**src/rtl/sat_counter.sv**
```systemverilog
// Saturating up-counter; a clear in the same cycle as an increment yields one.
module sat_counter #(
    parameter int unsigned W = 16
) (
    input  logic         clk,
    input  logic         reset,
    input  logic         inc,
    input  logic         clr,
    output logic [W-1:0] count
);

    logic [W-1:0] count_q;
    logic [W-1:0] count_d;

    always_comb begin
        count_d = count_q;
        if (clr) begin
            count_d = inc ? W'(1) : W'(0);
        end else if (inc && (count_q != {W{1'b1}})) begin
            count_d = count_q + W'(1);
        end
    end

    always_ff @(posedge clk or posedge reset) begin
        if (reset) begin
            count_q <= '0;
        end else begin
            count_q <= count_d;
        end
    end

    assign count = count_q;

endmodule

```
**config.mk**
```make
export PLATFORM = ihp-sg13g2
export DESIGN_NAME = sat_counter
export DESIGN_NICKNAME = d
export VERILOG_FILES = /design/src/rtl/sat_counter.sv
export SDC_FILE = /design/constraint.sdc
export NUM_CORES = 1
export LEC_CHECK = 0
export BUFFER_PORTS_ARGS = -buffer_cell sg13g2_buf_2
export CORE_AREA = 35 35 98 101
export DETAILED_ROUTE_END_ITERATION = 8
export DIE_AREA = 0 0 133 136
export PLACE_DENSITY = 0.61
export SYNTH_ARGS = -nofsm -noshare
export SYNTH_HDL_FRONTEND = slang
export SYNTH_SLANG_ARGS = --single-unit
```
**constraint.sdc**
```tcl
create_clock -name clk -period 1.06 [get_ports clk]
set_input_delay 0.053 -clock clk [delete_from_list [all_inputs] [get_ports clk]]
set_output_delay 0.053 -clock clk [all_outputs]
set_load 0.1 [all_outputs]
```
Yosys cells after proc, flatten, opt, wreduce, memory -nomap -nowiden
Index checks and enable logic that the tools add are counted.

cells by class
  div/mod/pow operators = 0
  multipliers = 0
  add/subtract/negate cells = 1
  order comparisons = 0
  reduce and logical (&&, ||, !) cells = 2
  equality and inequality tests = 1
  muxes and demuxes = 3
  bitwise gates (word level) = 0
  shift-type cells = 0

operator list
  operator                                       count
  two-way mux 16 bit                             2
  adder 16 x 1 -> 16 bit, second input constant  1
  != test 16 bit, second input constant          1
  nonzero test 2 bit                             1
  logical AND 1 bit                              1
  two-way mux 1 bit                              1

storage, ports and cells
  memories = 0
  input port bits = 4
  bits in registers = 16
  output and inout bits = 16
  memory bits (writable) = 0
  latch bits = 0
  word-level logic and storage cells = 8
  memory bits (read-only) = 0

Depth between registers and ports, before layout
Gate-level depths: netlist (run 1).

  depth after elaboration = 4
  depth in mapped cells = 5
  gate-level depth less buffers = 4

Worst setup path before layout (run 1)
OpenSTA, ideal clock, no wires.

  path type = reg-to-reg
  from = reg count_q[3] (netlist: count[3])
  to = reg count_q[9] (netlist: count[9])
  period minus slack after synthesis = 1.479 ns
  arrival = 1.357 ns
  slack = -0.419 ns
  cell stages (with the launch flop) = 6
  library setup time = 0.122 ns
  path through = dfrbpq_1 > nand4_1 > or2_2 > buf_4 > nor3_1 > mux2_1

between the ends
  longest elaborated chain between the ends = 3
  elaborated cells on any way between the ends = 6

ends and longest elaborated chain
  element                                                   RTL line  source
  start, declared                                           12        logic [W-1:0] count_q;
  start signal, assigned                                    28        count_q <= count_d;
  adder 16 x 1 -> 16 bit or != test 16 bit (tied branches)  20, 19
  two-way mux 16 bit or logical AND 1 bit (tied branches)   19        end else if (inc && (count_q != {W{1'b1}})) begin
  two-way mux 16 bit or nonzero test 2 bit (tied branches)  --

Parallel ways exist; a longest one is shown, timed or not. The select of a mux whose other input is x is not followed.
A chain may end at the register's enable or synchronous reset.

Worst setup path in the final report (run 1)
  from = reg count_q[7] (netlist: count[7])
  to = reg count_q[15] (netlist: count[15])

Same word-level chain as after synthesis.

==> results.json, run 1 <==
{
  "status": "finished with violations",
  "violations": "negative setup slack",
  "dpl.hpwl_um": 2780,
  "vias_per_cell": 5.75,
  "final_nets": 154,
  "drv_cap": 0,
  "yosysUniqueCellTypes": 23,
  "synth_top_cell_by_area": "dfrbpq_1",
  "ys_ff_latch": 16,
  "die_width_um": 133,
  "port_buffers": 19,
  "ctsRootBufferMaster": "buf_2",
  "track_usage_pct": 2.67,
  "worst_slew_pin_slew_ps": 241,
  "wirelength_um": 3520,
  "grt_antenna_before_repair": 0,
  "critPathMaxStageDelay_ps": 230,
  "worst_slack_ps": -9.79,
  "synth.area.top_cells": "dfrbpq_1 50%, a21oi_1 8.1%, nor3_1 5.8%",
  "first_global_vias": 854,
  "path_class": "reg2reg",
  "synth_fp_nets": 101,
  "tapCellCount": 0,
  "yosys.area.top_type_share_pct": 50.2,
  "cts.sinks": 16,
  "ys.flop_type": "dfrbpq_1",
  "largest_reg_flops": 16,
  "setup_viol": 1,
  "drv_fanout": 0,
  "clk_latency_ps": 180,
  "drt_first_iter_violations": 52,
  "wl_per_cell_um": 23.8,
  "critPathCaptureType": "register",
  "path_max_fanout": 3,
  "hold_buffers": 0,
  "p_per_area_nw_per_um2": 548,
  "clock_path_buffers": 2,
  "hold_violations": 0,
  "wl_metal2_um": 1950,
  "die_area_sq_um": 18100,
  "drc": 0,
  "period_needed_ps": 1070,
  "drtAntennaViolNets": 0,
  "fp.dieH_um": 136,
  "hold_class": "in2reg",
  "grt_overflow": 0,
  "cp_cell_sequence": "nand4_1 -> nor4_2 -> buf_2 -> nand4_1 -> a21oi_1",
  "clock_skew_ps": 2.13,
  "cp.required_ps": 1120,
  "crit_top_cell": "nand4_1",
  "critPathLaunchType": "register",
  "synth_top_cells_by_count": "16 x dfrbpq_1, 14 x a21oi_1, 10 x nor3_1",
  "slowest_stage": "nand4_1",
  "drt-pass1-iter-count": 4,
  "path_clk_slew_ps": 50,
  "vias": 851,
  "route.metal4.wl_um": 6,
  "areaGrowthSynthToFinish_pct": 31.8,
  "final-max-slew-violation-count": 0,
  "topRoutingLayerUsed": "Metal4",
  "drive_above_1_share_pct": 37.2,
  "syn-instance-count": 97,
  "rsz0062_at_grt": "yes",
  "grt_max_degree": 9,
  "cts_made_buffers": 5,
  "grt_pass1_wl_um": 5250,
  "pin_count": 20,
  "fmax_mhz": 935,
  "syn_area_per_cell_sq_um": 16.1,
  "power.leakage_nw": 115,
  "hold_slack_ps": 33.2,
  "critPathTopFamily": "simple AND/OR/NAND/NOR gates",
  "syn_area_sq_um": 1560,
  "fin_crit_sh_pct": 101,
  "core-area_sq_um": 3800,
  "reg2reg_slack_ps": -10,
  "ys_seq_area_share_pct": 50.2,
  "start_util_pct": 41.1,
  "rows": 16,
  "arrival_ps": 1130,
  "path_buf_inv": 1,
  "synth_warnings": 1,
  "vdd_drop_max_v": 0.00389,
  "p_total_mw": 1.13,
  "place_congestion": 0.475,
  "diodes": 0,
  "slew_headroom_pct": 90.4,
  "cts-htree-levels": 2,
  "cts_tree": "built",
  "synth.most_common_cell": "dfrbpq_1",
  "dr_wl_metal3_um": 1560
}
-- cell families (layout without fill, tap and decap cells) --
group / Yosys count / after routing / synth area share [%]
AND/OR/NAND/NOR: 46 / 46 / 29.8
flip-flops: 16 / 16 / 50.2
buffers and inverters: 12 / 63 / 5.11
AO/OA/AOI/OAI: 21 / 21 / 12.5
multiplexers: 2 / 2 / 2.32
-- layer usage --
metal / global-route usage (%) / up-vias
Metal2: 6.44 / 385
Metal4: 0 / 0
Metal1: - / 464
Metal5: 0 / -
Metal3: 4.48 / 2
-- timing repair --
| item | CTS | global route |
|---|---|---|
| setup buffers | 0 | 7 |
| resized for setup | 0 | 3 |
| endpoints found under the setup margin | 0 | 7 |
| endpoints found under the hold margin | 0 | 0 |
-- placed cells by master, fill, tap and decap left out --
| cell | count |
|---|---|
| a21oi_1 | 9 |
| a21oi_2 | 5 |
| a221oi_1 | 1 |
| and2_1 | 1 |
| and3_1 | 3 |
| and4_1 | 2 |
| buf_1 | 25 |
| buf_2 | 28 |
| buf_4 | 1 |
| dfrbpq_2 | 16 |
| inv_1 | 9 |
| mux2_1 | 2 |
| nand2_1 | 3 |
| nand3_1 | 4 |
| nand3b_1 | 1 |
| nand4_1 | 6 |
| nor2_1 | 6 |
| nor2b_1 | 5 |
| nor3_1 | 7 |
| nor3_2 | 3 |
| nor4_2 | 1 |
| o21ai_1 | 6 |
| or2_2 | 1 |
| or3_1 | 1 |
| or4_1 | 2 |
-- worst register-to-register path: cells and delay by family (launching register included) --
kind                   cells  stage delay (ps)
flip-flops                 1              190
buffers and inverters      1              130
AND/OR/NAND/NOR            3              540
AO/OA/AOI/OAI              1               80
-- power breakdown --
group | switching [mW] | internal (mW)
registers | 0.00254 | 0.827
clock network | 0.124 | 0.0930
logic | 0.0626 | 0.0198
-- final cells by class --
cell class              instances  area [sq um]
clock buffers                   5          45.4
inverters                       9          49.0
flip-flops and latches         16           813
fillers                       238          1740
repair buffers                 49           405
multi-input cells              69           748
-- worst paths after layout --
kind,depth (start not counted),to,from
worst max register to register,5,count[15],count[7]
worst min register to register,2,count[15],count[15]
worst min-delay path,2,count[7],clr
worst max-delay path,5,count[15],count[7]
min in group asynchronous,3,count[13],reset
max in group asynchronous,3,count[1],reset
-- through the flow --
step	worst slack, ps	cell area [sq um]	TNS [ps]	utilization, %	std cells
final	-9.79	2060	-9.79	54.2	148
after global routing	-78.7	2060	-252	54.2	148
after CTS	1.95	2000	0	52.5	141
after detailed placement	22.1	1950	0	51.3	136
after global placement	48.0	1950	0	51.3	136
after floorplan	-174	1650	-1700	-	97
No activity file was read; power rests on OpenSTA's default activity.
==> run 2, diff against run 1 <==
- PLACE_DENSITY: 0.61 -> 0.6
- REMOVE_ABC_BUFFERS: unset -> 1
==> run 2 against run 1 <==
  * The flow now finishes without violations
  * Sequential cell count is the same
  * Clock skew grew 3.7 ps
  * Final cell count grew 0.68%
  * Non-clock buffer count grew 1
  * Critical path depth grew 1
  * Critical path type unchanged
  * Largest cell class unchanged
==> results.json, run 2 (synthesized netlist as in run 1, its figures left out) <==
{
  "grt_pass1_wl_um": 5520,
  "hold_violations": 0,
  "die_width_um": 133,
  "drive_above_1_share_pct": 25.5,
  "die_area_sq_um": 18100,
  "vias_per_cell": 5.72,
  "vdd_drop_max_v": 0.00339,
  "start_util_pct": 41.1,
  "path_clk_slew_ps": 50,
  "worst_slew_pin_slew_ps": 235,
  "final_nets": 155,
  "r2r-start": "count[0]",
  "clock_skew_ps": 5.87,
  "arrival_ps": 1100,
  "hold_buffers": 0,
  "hold_slack_ps": 32.3,
  "utilization_pct": 52.9,
  "critPathCaptureType": "register",
  "diodes": 0,
  "place_congestion": 0.488,
  "ctsRootBufferMaster": "buf_2",
  "cts_tree": "built",
  "largest_reg_flops": 16,
  "core-area_sq_um": 3800,
  "dpl_cell_area_sq_um": 1900,
  "path_class": "reg2reg",
  "tapCellCount": 0,
  "power.leakage_nw": 117,
  "drv_cap": 0,
  "status": "finished, final reports clean",
  "first_global_vias": 852,
  "p_per_area_nw_per_um2": 561,
  "dpl.hpwl_um": 2930,
  "drtAntennaViolNets": 0,
  "slew_headroom_pct": 90.6,
  "path_max_fanout": 5,
  "cts.sinks": 16,
  "final_common_cell": "buf_2",
  "cp.required_ps": 1120,
  "final_cell_mix": "29 x buf_2, 26 x buf_1, 14 x a21oi_1",
  "pin_count": 20,
  "grt_overflow": 0,
  "startpoint": "count[0]",
  "final-max-slew-violation-count": 0,
  "port_buffers": 19,
  "period_needed_ps": 1040,
  "hold_start": "clr",
  "cts-htree-levels": 2,
  "hold_class": "in2reg",
  "drc": 0,
  "wirelength_um": 3660,
  "areaGrowthSynthToFinish_pct": 28.8,
  "fillers": 235,
  "setup_viol": 0,
  "hold-path-cell-count": 2,
  "drt_first_iter_violations": 65,
  "clock_path_buffers": 2,
  "wl_per_cell_um": 24.6,
  "track_usage_pct": 2.82,
  "r2r_cells": 6,
  "cp_cell_sequence": "nand4_1 -> buf_2 -> nor4_2 -> buf_1 -> nand4_1 -> a21oi_1",
  "rows": 16,
  "fp.dieH_um": 136,
  "crit_top_cell": "nand4_1",
  "drt-pass1-iter-count": 4,
  "critPathLaunchType": "register",
  "drv_fanout": 0,
  "slowest_stage": "dfrbpq_2",
  "clk_latency_ps": 190,
  "design_area_sq_um": 2010,
  "fin_crit_sh_pct": 98.1,
  "tns_ps": 0,
  "cts_made_buffers": 5,
  "vias": 853,
  "grt_max_degree": 9,
  "grt_antenna_before_repair": 0,
  "fmax_mhz": 962,
  "critPathMaxStageDelay_ps": 200,
  "rsz0062_at_grt": "yes",
  "p_total_mw": 1.13
}
==> run 2: final cells by class <==
cell class	instances	area [sq um]	area share (%)
Clock buffer	5	45.4	2.25
Inverter	9	49.0	2.43
Multi-Input combinational cell	69	722	35.9
Sequential cell	16	789	39.2
Timing Repair Buffer	50	406	20.2
==> run 2: what timing repair did <==
item                       CTS  global route
pin swaps                    0             7
resized for setup            1            10
setup endpoints to repair    2            14
setup buffers                0             4
==> run 2: through the flow <==
step | setup WS [ps] | cells
3_5_place_dp | 10.1 | 140
6_report | 20.1 | 149
5_1_grt | -75.0 | 149
2_1_floorplan | -562 | 94
3_3_place_gp | 29.3 | 140
4_1_cts | 17.7 | 145
==> run 2: routing by layer <==
metal   share of wire, %  track usage (%)  routed length, um
Metal2                55             6.95               2000
Metal3                44             4.61               1610
Metal4               1.3                0                 46
Metal5                 0                0                  0
==> run 2: worst paths after layout <==
path / endpoint / slack (ps)
worst max-delay path: count[15] / 20
worst min-delay path: count[7] / 30
worst max register to register: count[15] / 20
worst min register to register: count[15] / 330
max in group asynchronous: count[8] / 700
min in group asynchronous: count[3] / 320
==> run 2: where the power goes <==
part	switching (mW)	internal, mW
registers	0.00281	0.824
clock network	0.129	0.0931
logic	0.0621	0.0188
==> run 2: critical path: cells and delay by family, from the launching register on <==
family	cells	cell delay, ps
flops	1	200
compound gates	1	80
buf+inv	2	230
simple gates	3	410
==> run 3, diff against run 2 <==
- SETUP_SLACK_MARGIN: unset -> 0.4
==> run 3 against run 2 <==
  * The run now ends with negative setup slack unresolved
  * First-iteration DRC count is 32% higher
  * Sequential power is 0.5% higher
  * Final cell count is 13% higher
  * Critical endpoint is now count[12]
  * Largest power group unchanged
==> results.json, run 3 (synthesized netlist as in run 1, its figures left out) <==
{
  "period_needed_ps": 1060,
  "worst_slew_pin_slew_ps": 254,
  "die_area_sq_um": 18100,
  "preCtsSetupSlack_ps": 10.1,
  "first_global_vias": 951,
  "vias_per_cell": 6.02,
  "port_buffers": 19,
  "final_cell_mix": "25 x buf_1, 17 x buf_2, 17 x buf_8",
  "wl_per_cell_um": 27.0,
  "setup_viol": 1,
  "tapCellCount": 0,
  "drc": 0,
  "hold_buffers": 0,
  "reg2reg_to": "count[12]",
  "fillers": 135,
  "cts.sinks": 16,
  "grt_antenna_before_repair": 0,
  "clock_skew_ps": 4.42,
  "crit_top_cell": "buf_2",
  "drt_first_iter_violations": 86,
  "pwr-share-seq_pct": 68.8,
  "p_comb_share_pct": 12.2,
  "die_width_um": 133,
  "fp.dieH_um": 136,
  "arrival_ps": 1120,
  "dpl.hpwl_um": 2930,
  "critPathMaxStageDelay_ps": 200,
  "drtAntennaViolNets": 0,
  "fmax_mhz": 942,
  "slowest_stage": "dfrbpq_2",
  "cp_cell_sequence": "nand4_1 -> buf_2 -> nor4_2 -> buf_2 -> buf_1 -> nor2_1 -> nor3_1",
  "rsz0062_at_grt": "yes",
  "p_total_mw": 1.21,
  "power.leakage_nw": 90.7,
  "final-max-slew-violation-count": 0,
  "drv_fanout": 0,
  "switchingPower_mw": 0.214,
  "cts-htree-levels": 2,
  "clk_latency_ps": 190,
  "grt_max_degree": 9,
  "drive_above_1_share_pct": 48.5,
  "rows": 16,
  "vdd_drop_max_v": 0.00220,
  "cts_made_buffers": 5,
  "place_congestion": 0.488,
  "reg2reg_slack_ps": -2,
  "critPathLaunchType": "register",
  "p_per_area_nw_per_um2": 391,
  "path_class": "reg2reg",
  "clock_path_buffers": 2,
  "r2r_cells": 7,
  "r2r-start": "count[4]",
  "grt_overflow": 0,
  "areaGrowthSynthToFinish_pct": 97.6,
  "path_max_fanout": 3,
  "cts_tree": "built",
  "critPathCapture": "count[12]",
  "drt-pass1-iter-count": 4,
  "hold_class": "in2reg",
  "path_clk_slew_ps": 50,
  "utilization_pct": 81.2,
  "hold_violations": 0,
  "ctsRootBufferMaster": "buf_2",
  "critPathCaptureType": "register",
  "start_util_pct": 41.1,
  "grt_pass1_wl_um": 6360,
  "startpoint": "count[4]",
  "worst_slack_ps": -1.91,
  "fin_crit_sh_pct": 100,
  "violations": "negative setup slack",
  "final_common_cell": "buf_1",
  "vias": 1018,
  "track_usage_pct": 3.29,
  "drv_cap": 0,
  "slew_headroom_pct": 89.9,
  "core-area_sq_um": 3800,
  "final_nets": 175,
  "cp.required_ps": 1120,
  "clkPwrFrac_pct": 19.0,
  "pin_count": 20,
  "largest_reg_flops": 16,
  "p_int_mw": 0.993,
  "power_switching_share_pct": 17.7,
  "status": "finished with violations",
  "wirelength_um": 4570,
  "diodes": 0
}
run 3: worst min-delay path by stage:
stage          from         to  cells past startpoint
6_report        clr   count[7]                      2
5_1_grt         clr   count[7]                      2
4_1_cts         clr   count[7]                      2
3_5_place_dp    clr   count[7]                      2
3_3_place_gp    clr   count[7]                      2
2_1_floorplan   clr  count[13]                      1
run 3: worst max-delay path: cells and delay by family, from the launching register on:
kind / cells / cell delay (ps)
buf+inv: 3 / 320
flops: 1 / 200
simple gates: 4 / 430
run 3: final cells by class:
class                      instances  area [sq um]  share of cell area (%)
clock buffer                       5          45.4                    1.47
inverter                           9          49.0                    1.59
multi-input combinational         69           798                    25.9
sequential                        16           807                    26.2
timing repair buffer              70          1390                    44.9
run 3: timing repair:
action	in CTS	in global routing
pin swaps	14	12
setup endpoints to repair	32	32
resized for setup	83	45
setup buffers	17	7
run 3: metal layers:
layer	global-route usage, %	wire, um
Metal4	0	170
Metal3	4.83	1840
Metal2	8.80	2560
Metal5	0	0
run 3: metrics by stage:
stage          setup TNS [ps]  area [sq um]  cells  hold slack (ps)
2_1_floorplan           -7360          1530     94              106
3_3_place_gp                0          1900    140              221
3_5_place_dp                0          1900    140              227
4_1_cts                     0          2670    162             25.0
5_1_grt                  -413          3090    169             13.9
6_report                -1.91          3090    169             18.7
run 3: power groups by stage:
stage	sequential (mW)	clock, mW	combinational (mW)
floorplan	0.869	0	0.0167
global placement	0.836	0	0.0814
detailed placement	0.836	0	0.0824
CTS	0.825	0.229	0.120
global route	0.830	0.251	0.153
finish	0.831	0.229	0.147
